[config.mk]
export PLATFORM = ihp-sg13g2
export DESIGN_NAME = serial_adder_ctrl_flat
export DESIGN_NICKNAME = d
export VERILOG_FILES = /design/src/rtl/serial_adder_ctrl_if.sv /design/src/rtl/serial_adder_ctrl.sv /design/src/flat_wrapper.sv
export SDC_FILE = /design/constraint.sdc
export NUM_CORES = 1
export LEC_CHECK = 0
export BUFFER_PORTS_ARGS = -buffer_cell sg13g2_buf_2
export CAP_MARGIN = 20
export CORE_MARGIN = 20
export CORE_UTILIZATION = 50
export CTS_CLUSTER_SIZE = 4
export DETAILED_ROUTE_END_ITERATION = 10
export PLACE_DENSITY = 0.75
export SLEW_MARGIN = 20
export SYNTH_ARGS = -nofsm -noshare
export SYNTH_HDL_FRONTEND = slang
export SYNTH_SLANG_ARGS = --single-unit
[constraint.sdc]
create_clock -name clk -period 0.8 [get_ports clk]
set_input_delay 0.16 -clock clk [delete_from_list [all_inputs] [get_ports clk]]
set_output_delay 0.16 -clock clk [all_outputs]
set_load 0.02 [all_outputs]
[src/rtl/serial_adder_ctrl_if.sv]
// Request/result bundle between a requester and the bit-serial adder controller.
// The requester drives start and operands; the adder returns status and result.
interface serial_adder_ctrl_if #(
   parameter int WIDTH = 8
);
   logic             start;
   logic [WIDTH-1:0] a;
   logic [WIDTH-1:0] b;
   logic             busy;
   logic             done;
   logic [WIDTH-1:0] sum;
   logic             carry_out;

   modport master (
      output start, a, b,
      input  busy, done, sum, carry_out
   );

   modport slave (
      input  start, a, b,
      output busy, done, sum, carry_out
   );
endinterface

[src/rtl/serial_adder_ctrl.sv]
// Bit-serial WIDTH-bit adder: one full-adder cell (two half adders + OR) is
// reused LSB-first over WIDTH cycles, with a start/busy/done handshake.
module half_adder (
   input  logic x,
   input  logic y,
   output logic s,
   output logic c
);
   assign s = x ^ y;
   assign c = x & y;
endmodule

module serial_adder_ctrl #(
   parameter int WIDTH = 8
) (
   input logic              clk,
   input logic              rst_n,
   serial_adder_ctrl_if.slave bus
);
   // One extra counter bit so the count can reach WIDTH without wrapping.
   localparam int CW = $clog2(WIDTH) + 1;
   localparam logic [CW-1:0] LAST = CW'(WIDTH - 1);

   typedef enum logic [1:0] {IDLE, RUN, DONE} state_t;

   state_t           state_reg, state_next;
   logic [WIDTH-1:0] a_reg, a_next;
   logic [WIDTH-1:0] b_reg, b_next;
   logic [WIDTH-1:0] res_reg, res_next;
   logic [WIDTH-1:0] sum_reg, sum_next;
   logic [CW-1:0]    cnt_reg, cnt_next;
   logic             carry_reg, carry_next;
   logic             co_reg, co_next;
   logic             busy_reg, busy_next;
   logic             done_reg, done_next;

   logic             ha0_s, ha0_c, ha1_s, ha1_c;
   logic             cell_s, cell_c;
   logic [WIDTH-1:0] msb_bit;

   half_adder u_ha0 (.x(a_reg[0]), .y(b_reg[0]),  .s(ha0_s), .c(ha0_c));
   half_adder u_ha1 (.x(ha0_s),    .y(carry_reg), .s(ha1_s), .c(ha1_c));

   assign cell_s = ha1_s;
   assign cell_c = ha0_c | ha1_c;

   always_comb begin
      msb_bit          = '0;
      msb_bit[WIDTH-1] = cell_s;
   end

   always_comb begin
      state_next = state_reg;
      a_next     = a_reg;
      b_next     = b_reg;
      res_next   = res_reg;
      sum_next   = sum_reg;
      cnt_next   = cnt_reg;
      carry_next = carry_reg;
      co_next    = co_reg;
      case (state_reg)
         IDLE, DONE: begin
            // DONE accepts a new request exactly like IDLE for back-to-back use.
            state_next = IDLE;
            if (bus.start) begin
               a_next     = bus.a;
               b_next     = bus.b;
               res_next   = '0;
               carry_next = 1'b0;
               cnt_next   = '0;
               state_next = RUN;
            end
         end
         RUN: begin
            a_next     = a_reg >> 1;
            b_next     = b_reg >> 1;
            res_next   = (res_reg >> 1) | msb_bit;
            carry_next = cell_c;
            cnt_next   = cnt_reg + 1'b1;
            if (cnt_reg == LAST) begin
               sum_next   = (res_reg >> 1) | msb_bit;
               co_next    = cell_c;
               state_next = DONE;
            end
         end
         default: state_next = IDLE;
      endcase
      busy_next = (state_next == RUN);
      done_next = (state_next == DONE);
   end

   always_ff @(posedge clk) begin
      if (!rst_n) begin
         state_reg <= IDLE;
         a_reg     <= '0;
         b_reg     <= '0;
         res_reg   <= '0;
         sum_reg   <= '0;
         cnt_reg   <= '0;
         carry_reg <= 1'b0;
         co_reg    <= 1'b0;
         busy_reg  <= 1'b0;
         done_reg  <= 1'b0;
      end else begin
         state_reg <= state_next;
         a_reg     <= a_next;
         b_reg     <= b_next;
         res_reg   <= res_next;
         sum_reg   <= sum_next;
         cnt_reg   <= cnt_next;
         carry_reg <= carry_next;
         co_reg    <= co_next;
         busy_reg  <= busy_next;
         done_reg  <= done_next;
      end
   end

   assign bus.busy      = busy_reg;
   assign bus.done      = done_reg;
   assign bus.sum       = sum_reg;
   assign bus.carry_out = co_reg;
endmodule

[src/flat_wrapper.sv]
// flat-port wrapper written by rule: the top's interface ports become plain ports
module serial_adder_ctrl_flat 
#(
   parameter int WIDTH = 8
)
  (clk, rst_n, bus_start, bus_a, bus_b, bus_busy, bus_done, bus_sum, bus_carry_out);
  serial_adder_ctrl_if #(.WIDTH(WIDTH)) bus_i ();
  input logic clk;
  input logic rst_n;
  input wire logic [$bits(bus_i.start)-1:0] bus_start;
  input wire logic [$bits(bus_i.a)-1:0] bus_a;
  input wire logic [$bits(bus_i.b)-1:0] bus_b;
  output wire logic [$bits(bus_i.busy)-1:0] bus_busy;
  output wire logic [$bits(bus_i.done)-1:0] bus_done;
  output wire logic [$bits(bus_i.sum)-1:0] bus_sum;
  output wire logic [$bits(bus_i.carry_out)-1:0] bus_carry_out;
  assign bus_i.start = bus_start;
  assign bus_i.a = bus_a;
  assign bus_i.b = bus_b;
  assign bus_busy = bus_i.busy;
  assign bus_done = bus_i.done;
  assign bus_sum = bus_i.sum;
  assign bus_carry_out = bus_i.carry_out;
  serial_adder_ctrl #(.WIDTH(WIDTH)) u_core (.clk(clk), .rst_n(rst_n), .bus(bus_i));
endmodule
==> Word level (Yosys, flattened, before mapping) <==
Cells that the tools add are included.
{ "word_totals": {"register_bits": 42, "inputBits": 19, "output_inout_bits": 11} }
{ "op_classes": {"n_addsub": 1, "n_eq_ne": 6, "mux": 13, "bitwise": 6, "n_reduce_logical": 5} }
{ "op_table": {"columns": ["op", "count"], "rows": [
  ["8-bit case mux with 2 select lines", 3],
  ["8-bit 2-to-1 mux", 3],
  ["7-bit by 8-bit OR with 8-bit output", 1],
  ["4-bit case mux with 2 select lines", 1],
  ["4-bit by 1-bit adder with 4-bit output (second input constant)", 1],
  ["2-bit by 1-bit equality test with 1-bit output (second input constant)", 2],
  ["2-bit equality test (second input constant)", 2],
  ["4-bit by 3-bit equality test with 1-bit output (second input constant)", 1],
  ["4-bit 2-to-1 mux", 1],
  ["2-bit case mux with 2 select lines", 1],
  ["2-bit AND reduction", 2],
  ["1-bit AND", 2],
  ["2-bit zero test", 1],
  ["1-bit 2-to-1 mux", 2],
  ["2-bit 2-to-1 mux", 1],
  ["2-bit inequality test (second input constant)", 1],
  ["1-bit case mux with 2 select lines", 1],
  ["2-bit nonzero test", 1],
  ["2-bit OR reduction", 1],
  ["1-bit bitwise XOR", 2],
  ["1-bit OR", 1]
]} }

==> Depth between registers and ports, before layout <==
Gate-level depths: netlist of run 1.
{ "depth": {"word_depth": 4, "depth_mapped": 6, "ltp_nobuf": 4} }

==> Cells and area by module <==
From an unflattened synthesis of run 1, not the netlist that was laid out.
{ "unflattened": {"hier_cells": 186, "area_unflattened_um2": 3418.0} }
{ "modules_own_cells": {"columns": ["mod", "n_inst", "cells_per_inst", "area_each_um2", "seq_area_each_um2"], "rows": [
  ["serial_adder_ctrl", 1, 182, 3370.8, 1910.6],
  ["half_adder", 2, 2, 23.6, 0.0]
]} }

==> Least setup slack after synthesis of run 1 <==
No wires, ideal clock.
{ "synth_path": {"path_type": "register to register", "start": "register u_core.bus.busy (netlist name)", "end": "register u_core.cnt_reg[3]", "setup_time_ps": 116, "arrival_ps": 773, "setup_slack_ps": -89, "stages_incl_launch_ff": 7, "n_path_buf": 2, "path_cell_list": "dfrbpq_1 -> nand2b_1 -> buf_4 -> nor3_2 -> buf_2 -> a21o_1 -> and2_1"} }
{ "synth_lines": {"columns": ["element", "line", "rtl"], "rows": [
  ["to (signal assigned)", "serial_adder_ctrl.sv:110", "cnt_reg <= cnt_next;"],
  ["to (decl)", "serial_adder_ctrl.sv:31", "logic [CW-1:0] cnt_reg, cnt_next;"]
]} }

==> results of run 1 <==
## power groups by stage
stage / Sequential, W / Clock (W) / Combinational (W)
floorplan: 0.00280 / 0 / 0.000242
global placement: 0.00281 / 0 / 0.000363
detailed placement: 0.00281 / 0 / 0.000373
CTS: 0.00277 / 0.000957 / 0.000475
global route: 0.00278 / 0.00104 / 0.000556
finish: 0.00277 / 0.000941 / 0.000514
## synth_stat cells
master           number  area [sq um]
sg13g2_dfrbpq_1      39          1910
sg13g2_nand4_1        1          10.9
sg13g2_buf_1          4          29.0
sg13g2_buf_2          6          54.4
sg13g2_nand3b_1       1          12.7
sg13g2_nor3_1        15           136
sg13g2_and2_1         3          27.2
sg13g2_tiehi          1          7.26
sg13g2_nor2_1        41           298
sg13g2_a21o_1         1          12.7
sg13g2_xnor2_1        3          43.5
sg13g2_nor3_2         1          16.3
sg13g2_a21oi_1       13           118
sg13g2_nand2b_1      12           109
sg13g2_o21ai_1        3          27.2
sg13g2_inv_1          1          5.44
sg13g2_buf_4          2          29.0
sg13g2_mux2_1        14           254
sg13g2_buf_8          1          23.6
sg13g2_nand2_1       13          94.3
sg13g2_a22oi_1        9          97.6
sg13g2_nand3_1        1          9.07
sg13g2_nor2b_1        2          18.1
## kinds of logic after synthesis
logic type | synth area share (%)
flip-flops | 57.1
XOR/XNOR | 1.30
other | 0.217
AND/OR/NAND/NOR | 21.9
multiplexers | 7.60
buffers and inverters | 4.23
AO/OA/AOI/OAI | 7.64
## through the flow
step | cell area [sq um] | setup TNS (ns) | util (%) | std cells | hold slack [ns]
5_1_grt | 4690 | -3.33 | 76.1 | 293 | 0.0914
3_5_place_dp | 4100 | -3.27 | 66.5 | 270 | 0.293
3_3_place_gp | 4100 | -2.58 | 66.5 | 270 | 0.289
4_1_cts | 4590 | -1.25 | 74.4 | 291 | 0.0963
6_report | 4690 | -1.40 | 76.1 | 293 | 0.108
2_1_floorplan | 3640 | -0.983 | - | 225 | 0.247
## placed cells by master (no fill, tap or decap), drive strengths merged
cell type and n:
nor3 16, mux2 14, xnor2 3, nor2 41
buf 80, a21o 1, inv 2, a21oi 13
tiehi 39, nand3 1, nand2 13, and2 3
o21ai 3, a22oi 9, nand2b 12, dfrbpq 39
nand3b 1, nand4 1, nor2b 2
## final cells by class
| type | count | area, sq um |
|---|---|---|
| Sequential cell | 39 | 1920 |
| Fill cell | 255 | 1480 |
| Multi-Input combinational cell | 133 | 1450 |
| Timing Repair Buffer | 66 | 865 |
| Tie cell | 39 | 283 |
| Clock buffer | 14 | 167 |
| Clock inverter | 1 | 5.44 |
| Inverter | 1 | 5.44 |
## worst max-delay path by stage
stage | end | from | cells past startpoint | slack [ns]
6_report | u_core.bus.sum[2]$_SDFFE_PN0P_ | u_core.bus.busy$_SDFF_PN0_ | 6 | -0.10
3_5_place_dp | u_core.a_reg[1]$_SDFFE_PN0P_ | bus_start | 7 | -0.15
2_1_floorplan | u_core.b_reg[0]$_SDFFE_PN0P_ | u_core.bus.busy$_SDFF_PN0_ | 6 | -0.05
4_1_cts | u_core.cnt_reg[3]$_SDFFE_PN0P_ | u_core.cnt_reg[3]$_SDFFE_PN0P_ | 5 | -0.07
5_1_grt | u_core.bus.sum[2]$_SDFFE_PN0P_ | u_core.bus.busy$_SDFF_PN0_ | 6 | -0.15
3_3_place_gp | u_core.res_reg[1]$_SDFFE_PN0P_ | bus_start | 7 | -0.11
## per-layer routing
metal | vias up | wire length (microns) | track usage [%]
Metal5 | - | 0 | 0
Metal4 | 0 | 32 | 0
Metal3 | 8 | 2680 | 9.56
Metal2 | 661 | 3480 | 15.3
Metal1 | 832 | - | -
## what timing repair did
action	in CTS	in global routing
gates resized for setup	35	21
endpoints found under the setup margin	38	40
pin swaps	7	8
setup buffers	6	4
==> impl.org, run 1 <==
** Floorplanning
- The die is about 120 microns tall.
- Starting density of the core :: between 50 and 60%
- Die Area :: between 10,000 and 15,000 sq um
- The region available for standard cell placement spans between 6000 and 7000 sq um.
- The floorplan has 20 rows.
- I/O pin count :: 30
- Horizontal die dimension :: around 120 microns
- Across the placement rows, the number of tap cells is 0.

** Min path
- Endpoint with the worst hold slack :: u_core.state_reg[1]$_SDFF_PN0_
- Critical hold path startpoint :: rst_n
- The worst hold path passes through 2 cells.
- The worst hold path belongs to the class input port to register.

** CTS
- Sink count of the clock tree :: 39
- In this run, CTS created clock tree buffers numbering 9.
- Clock-pin slew on the worst setup and hold paths :: 0.04 ns
- For the worst-skew pair, the clock arrives at the later sink with an insertion delay of roughly 0.23 ns.
- Buffers inserted to repair hold after CTS numbered 0.
- TritonCTS clock tree :: done
- Clk buf depth :: 2
- The H-tree was split into 3 levels.
- Cell at the root of the clock tree :: sg13g2_buf_4

** Routing
- Wire length after detailed routing :: around 6200 microns
- Routed vias :: 1,501
- Dividing the detail-routed wire length by the instance count gives around 21 microns.
- After detailed routing, the number of remaining DRC violations is 0.
- The detailed router finished its first iteration with 58 violations.
- Antenna-violating nets left :: 0
- Post-DR vias/cell :: between 5 and 6
- Count of TritonRoute iterations in the first routing pass :: 4

** Setup path
- Critical path capture point type :: register
- Standard cell with the maximum stage delay on the critical path :: sg13g2_dfrbpq_2
- Critical path arrival :: approximately 1.0 ns
- Required time of the critical path :: just over 0.9 ns
- End of the worst register-to-register path :: u_core.bus.sum[2]$_SDFFE_PN0P_
- Crit Path Category :: register to register
- The signal on the critical path passes through nand2b_1, nor3_2, buf_2, buf_8, nand2b_1, a21oi_2.
- Worst path max stage delay :: 0.21 ns
- Worst path top cell family by delay :: simple AND/OR/NAND/NOR gates
- CP Launch Type :: register
- FF-to-FF path depth :: 6
- Counting stages on the worst path, the most repeated cell is sg13g2_nand2b_1.
- Slack of the worst reg-to-reg path :: -0.10 ns
- In this run the critical register-to-register path is launched from u_core.bus.busy$_SDFF_PN0_.
- CP Max Fanout :: 8
- CP Buf/Inv Count :: 2

** Final layout
- The net count of the finished layout is slightly above 300.
- Ratio of cells with drive above 1 in the final layout :: 34.1%
- Area Growth Syn to Fin :: 40.3%
- The number of antenna diodes in the final layout is 0.

** Place
- Estimated wirelength of the detail-placed design :: about 4400 microns
- During placement, the flow inserted port buffers numbering 29.
- At the placement stage, the worst setup path has a slack of -0.149 ns.
- Last weighted congestion value of the routability-driven placer :: between 0.4 and 0.5

** Synthesis
- Synthesized area per cell :: around 18 sq um
- Number of unique standard cell types used by synthesis :: 23
- For this run, the register share of the synthesized area comes to a little under three fifths.
- Number of warning messages in the yosys log :: 1
- In this run, synthesis produced a sequential element count of 39.
- Synthesis handed over a netlist of approximately 190 instances.
- After synthesis the cells add up to between 3000 and 4000 sq um.

** STA
- The number of hold-slack violations in the final timing report was 0.
- Max-fanout violation count :: 0
- Crit share post-route :: 113%
- In this run the tightest slew margin relative to its limit is 91.8%.
- Between clock sinks in the finished design, the worst skew comes to ~0.0060 ns.
- Final setup margin :: -0.100 ns
- Subtracting the final worst setup slack from the clock period gives approximately 0.9 ns.
- Final setup vio count :: 33
- Final max-slew violation count :: 0
- Setup repair after global routing could not meet its margin everywhere.
- Transition at the pin with the smallest max-transition slack :: 0.205 ns
- Timing would allow up to approximately 1.1 GHz.

** Global routing
- Via count of the first global-routing pass :: roughly 1,600
- Total grt overflow :: 0
- Entering global routing, the biggest net connects 9 pins.
- Wire length of the first global-routing pass :: 9840 microns
- Initial antenna violation count :: 0
- Across every metal layer, demand over resource in global routing totals around 6%.

** Power
- The internal power of the cells totals 0.00351 W.
- Flop pwr share :: 65.6%
- Total power of the final layout :: ~0.0042 W
- Net switching is roughly 17% of the power.
- Gate power share :: about an eighth
- Power Density :: approximately 900 nW/um^2
- In this run the static leakage power is roughly 130 nW.
- Clock share of power :: 22.3%
- Max VDD drop :: 14.7 mV
- For this design the total switching power over the nets is 0.000719 W.

** Run status
- Run status :: finished with violations
- Violated checks :: negative setup slack

** Run
- Maximum Capacitance Violations :: 0
No activity file was read; power rests on OpenSTA's default activity.
==> run 2, diff against run 1 <==
ABC_AREA = 1   (was unset)
==> impl.org, run 2 <==
** Global routing
- The wire length of the first global-routing pass was 10,000 microns (was 9840 microns).
- Via count of the first global-routing pass :: 1,659 (was 1,625)
- Maximum number of pins on one net before global-route repair :: 9 (unchanged)
- The overflow left after global routing is 0 (unchanged).
- Initial antenna violation count :: 0 (unchanged)
- GRT Util Overall :: 6.39% (was 6.04%)

** STA
- Highest clock rate :: 1.11 GHz (about the same)
- RSZ-0062 raised after global routing: yes (unchanged).
- Final max-slew violation count :: 0 (unchanged)
- Final setup vio count :: 38 (was 33)
- Period minus WS final :: 0.897 ns (was 0.900 ns)
- The actual slew at the worst max-slew pin came to 0.192 ns (was 0.205 ns).
- Final setup margin :: -0.0972 ns (was -0.100 ns)
- The worst-case hold slack is 0.149 ns (was 0.108 ns).
- The portion of the clock cycle consumed by the worst path in the final layout was 112% (was 113%).
- The post-route setup TNS came to -2.01 ns (was -1.40 ns).
- Number of hold violations in the final report :: 0 (unchanged)
- Worst Skew :: 0.00562 ns (was 0.00601 ns)
- Tightest slew margin relative to the limit :: 92.3% (was 91.8%)
- Max-fanout violation count :: 0 (unchanged)

** Place
- Estimated wirelength of the detail-placed design :: 4600 microns (was 4360 microns)
- The cell total after placement was 290 (was 270).
- The port buffer count was 29 (unchanged).
- The total cell area at the placement stage came to 4090 sq um (was 4100 sq um).
- The last weighted congestion value of the routability-driven placer was 0.470 (was 0.486).

** Final layout
- The non-filler instance count after layout came to 312 (was 293).
- Util after Layout :: 78.8% (was 76.1%)
- The area added between synthesis and finish is 46.8% (was 40.3%).
- Post-route design area :: 4780 sq um (was 4690 sq um)
- Number of fill cells :: 253 (was 255)
- Ratio of cells with drive above 1 in the final layout :: 47.1% (was 34.1%)
- Final-stage net count :: 327 (was 308)
- Most common library cell in the layout ignoring fill and taps :: sg13g2_tiehi (unchanged)
- The diode insertion count for antenna repair came to 0 (unchanged).
- Top library cells by usage in the layout, fill and taps aside :: sg13g2_tiehi, sg13g2_dfrbpq_1, sg13g2_buf_2 (unchanged)

** Power
- The leakage dissipation was 113 nW (was 129 nW).
- Gate power share :: 11.4% (was 12.2%)
- The sequential cell fraction of total power came to 66.3% (was 65.6%).
- Clock share of power :: 22.3% (about the same)
- Switching share of power :: 18.1% (was 17.0%)
- The power density over cell area is 883 nW/um^2 (was 901 nW/um^2).
- The design internal power was 0.00345 W (was 0.00351 W).
- Max VDD drop :: 8.42 mV (was 14.7 mV)
- Sw Pwr :: 0.000761 W (was 0.000719 W)

** Routing
- The detailed-routing iteration count for the pre-antenna-repair pass came to 4 (unchanged).
- Initial drt markers :: 94 (was 58)
- The remaining design rule violation count was 0 (unchanged).
- Antenna-violating nets left :: 0 (unchanged)
- Average wire length per cell after detail routing :: 21.4 microns (was 21.2 microns)
- The number of vias per cell after detailed routing came to 5.04 (was 5.12).
- Wire length after detailed routing :: 6690 microns (was 6200 microns)
- The vias after detailed routing was 1,573 (was 1,501).

** Floorplanning
- Die Span Y :: 121 microns (was 122 microns)
- Placeable core region :: 6060 sq um (was 6170 sq um)
- The tap cell count was 0 (unchanged).
- Number of placement rows :: 20 (unchanged)
- The die area was 14,600 sq um (was 14,800 sq um).
- Starting density of the core :: 53.7% (was 54.2%)
- The top-level port count was 30 (unchanged).
- The x dimension of the die was 121 microns (was 122 microns).

** Synthesis
- The post-synthesis sequential element count came to 39 (unchanged).
- List of most frequent post-synthesis cells: sg13g2_nand2_1, sg13g2_dfrbpq_1, sg13g2_nor3_1 (was sg13g2_nor2_1, sg13g2_dfrbpq_1, sg13g2_nor3_1).
- Sequential share of the synthesized area :: 58.7% (was 57.1%)
- Synthesized area per cell :: 16.3 sq um (was 17.9 sq um)
- Cell area after synthesis :: 3250 sq um (was 3340 sq um)
- Cell types with the largest area share after synthesis :: sg13g2_dfrbpq_1, sg13g2_nand2_1, sg13g2_nor3_1, sg13g2_a21oi_1, sg13g2_nor2_1 (was sg13g2_dfrbpq_1, sg13g2_nor2_1, sg13g2_mux2_1, sg13g2_nor3_1, sg13g2_a21oi_1)
- The cell with the most instances after synthesis is sg13g2_nand2_1 (was sg13g2_nor2_1).
- Number of standard cells after synthesis :: 199 (was 187)
- The number of different library cells in the post-synthesis netlist came to 21 (was 23).
- The dominant synthesized flop cell is sg13g2_dfrbpq_1 (unchanged).
- The area share of the largest cell type after synthesis is 58.7% (was 57.1%).
- Library cell with the largest summed area after synthesis :: sg13g2_dfrbpq_1 (unchanged)
- Number of warning messages in the yosys log :: 1 (unchanged)

** Run
- The max capacitance violation total is 0 (unchanged).

** Setup path
- Worst path max stage delay :: 0.19 ns (was 0.21 ns)
- Standard cell with the maximum stage delay on the critical path :: sg13g2_dfrbpq_2 (unchanged)
- The critical-path maximum fanout is 4 (was 8).
- Critical path arrival :: 1.00 ns (was 1.01 ns)
- Worst path top cell family by delay :: simple AND/OR/NAND/NOR gates (unchanged)
- CP Cell Sequence: buf_2, nor2b_2, inv_2, buf_4, nor3_1, nor3_2 (was nand2b_1, nor3_2, buf_2, buf_8, nand2b_1, a21oi_2).
- The total buffers and inverters traversed by the critical path is 3 (was 2).
- The nature of the critical path endpoint is a register (unchanged).
- Crit Path Category :: register to register (unchanged)
- Required time of the critical path :: 0.90 ns (was 0.91 ns)
- The nature of the critical path startpoint is a register (unchanged).

** Run status
- Violated checks: negative setup slack (unchanged).
- Run status :: finished with violations (unchanged)

** CTS
- Sink count of the clock tree :: 39 (unchanged)
- The buffer depth of the longest clock path came to 2 (unchanged).
- The CTS tree was done (unchanged).
- The number of levels in the clock H-tree came to 3 (unchanged).
- The cell chosen for the clock root is sg13g2_buf_4 (unchanged).
- The source-to-sink clock delay at the later pin of the worst-skew pair is 0.22 ns (was 0.23 ns).
- Clock-pin slew on the worst setup and hold paths :: 0.04 ns (about the same)
- The hold buffer count at cts is 0 (unchanged).
- The number of buffers created by CTS was 9 (unchanged).

** Min path
- HP Class :: input port to register (unchanged)
==> run 2: changes by cell type after synthesis, moves of 7 or more <==
cell and change:
sg13g2_nand2_1 +27, sg13g2_nor2_1 -18, sg13g2_o21ai_1 +13, sg13g2_nor3_1 +15, sg13g2_a22oi_1 -7, sg13g2_nand2b_1 -11
sg13g2_mux2_1 -14
==> run 2: stage by stage <==
step / setup WS [ns] / total power, W
after floorplan: -0.0154 / 0.00301
after global placement: -0.0122 / 0.00316
after detailed placement: -0.0512 / 0.00317
after CTS: -0.0348 / 0.00414
after global routing: -0.161 / 0.00435
final: -0.0972 / 0.00421
==> run 2: worst reg2reg max path: cells and delay by family (launching register included) <==
kind	cells	stage delay [ns]
buffers and inverters	3	0.27
DFF	1	0.19
and+or+nand+nor	3	0.33
==> run 2: cell type report <==
cell class | count | area [sq um] | share of cell area, %
clock inverter | 1 | 5.44 | 0.114
timing repair buffer | 69 | 769 | 16.1
clock buffer | 14 | 167 | 3.50
inverter | 9 | 61.7 | 1.29
multi-input combinational | 141 | 1570 | 32.9
sequential | 39 | 1920 | 40.2
tie | 39 | 283 | 5.93
==> run 2: path summary, 6_finish.rpt <==
| kind | start | endpoint | slack (ns) | depth (start not counted) |
|---|---|---|---|---|
| worst max-delay path | u_core.bus.busy$_SDFF_PN0_ | u_core.a_reg[1]$_SDFFE_PN0P_ | -0.1 | 6 |
| worst min-delay path | bus_a[7] | u_core.a_reg[7]$_SDFFE_PN0P_ | 0.15 | 3 |
| worst max register to register | u_core.bus.busy$_SDFF_PN0_ | u_core.a_reg[1]$_SDFFE_PN0P_ | -0.1 | 6 |
| worst min register to register | u_core.bus.sum[5]$_SDFFE_PN0P_ | u_core.bus.sum[5]$_SDFFE_PN0P_ | 0.30 | 2 |
==> run 2: kinds of logic after synthesis <==
logic type	Yosys count	share of synthesized area, %
DFF	39	58.7
and+or+nand+nor	104	26.0
AOI/OAI and AO/OA	37	10.4
other	1	0.223
buffers and inverters	18	4.57
==> run 2: what timing repair did <==
action                                  in CTS  in global routing
endpoints found under the hold margin        0                  0
pin swaps                                   12                 16
setup buffers                                7                  6
gates resized for setup                     32                 58
endpoints found under the setup margin      35                 40
==> run 2: metal layers <==
metal / wire (microns) / up-vias / GRT usage, %
Metal2: 4200 / 684 / 17.8
Metal5: 0 / - / 0
Metal4: 65 / 0 / 0
Metal1: - / 877 / -
Metal3: 2420 / 12 / 8.91
==> run 2: power groups by stage <==
stage / Sequential [W] / Clock, W / Combinational (W)
2_1_floorplan: 0.00281 / 0 / 0.000198
3_3_place_gp: 0.00281 / 0 / 0.000346
3_5_place_dp: 0.00282 / 0 / 0.000353
4_1_cts: 0.00279 / 0.000957 / 0.000398
5_1_grt: 0.00280 / 0.00103 / 0.000523
6_report: 0.00280 / 0.000940 / 0.000480
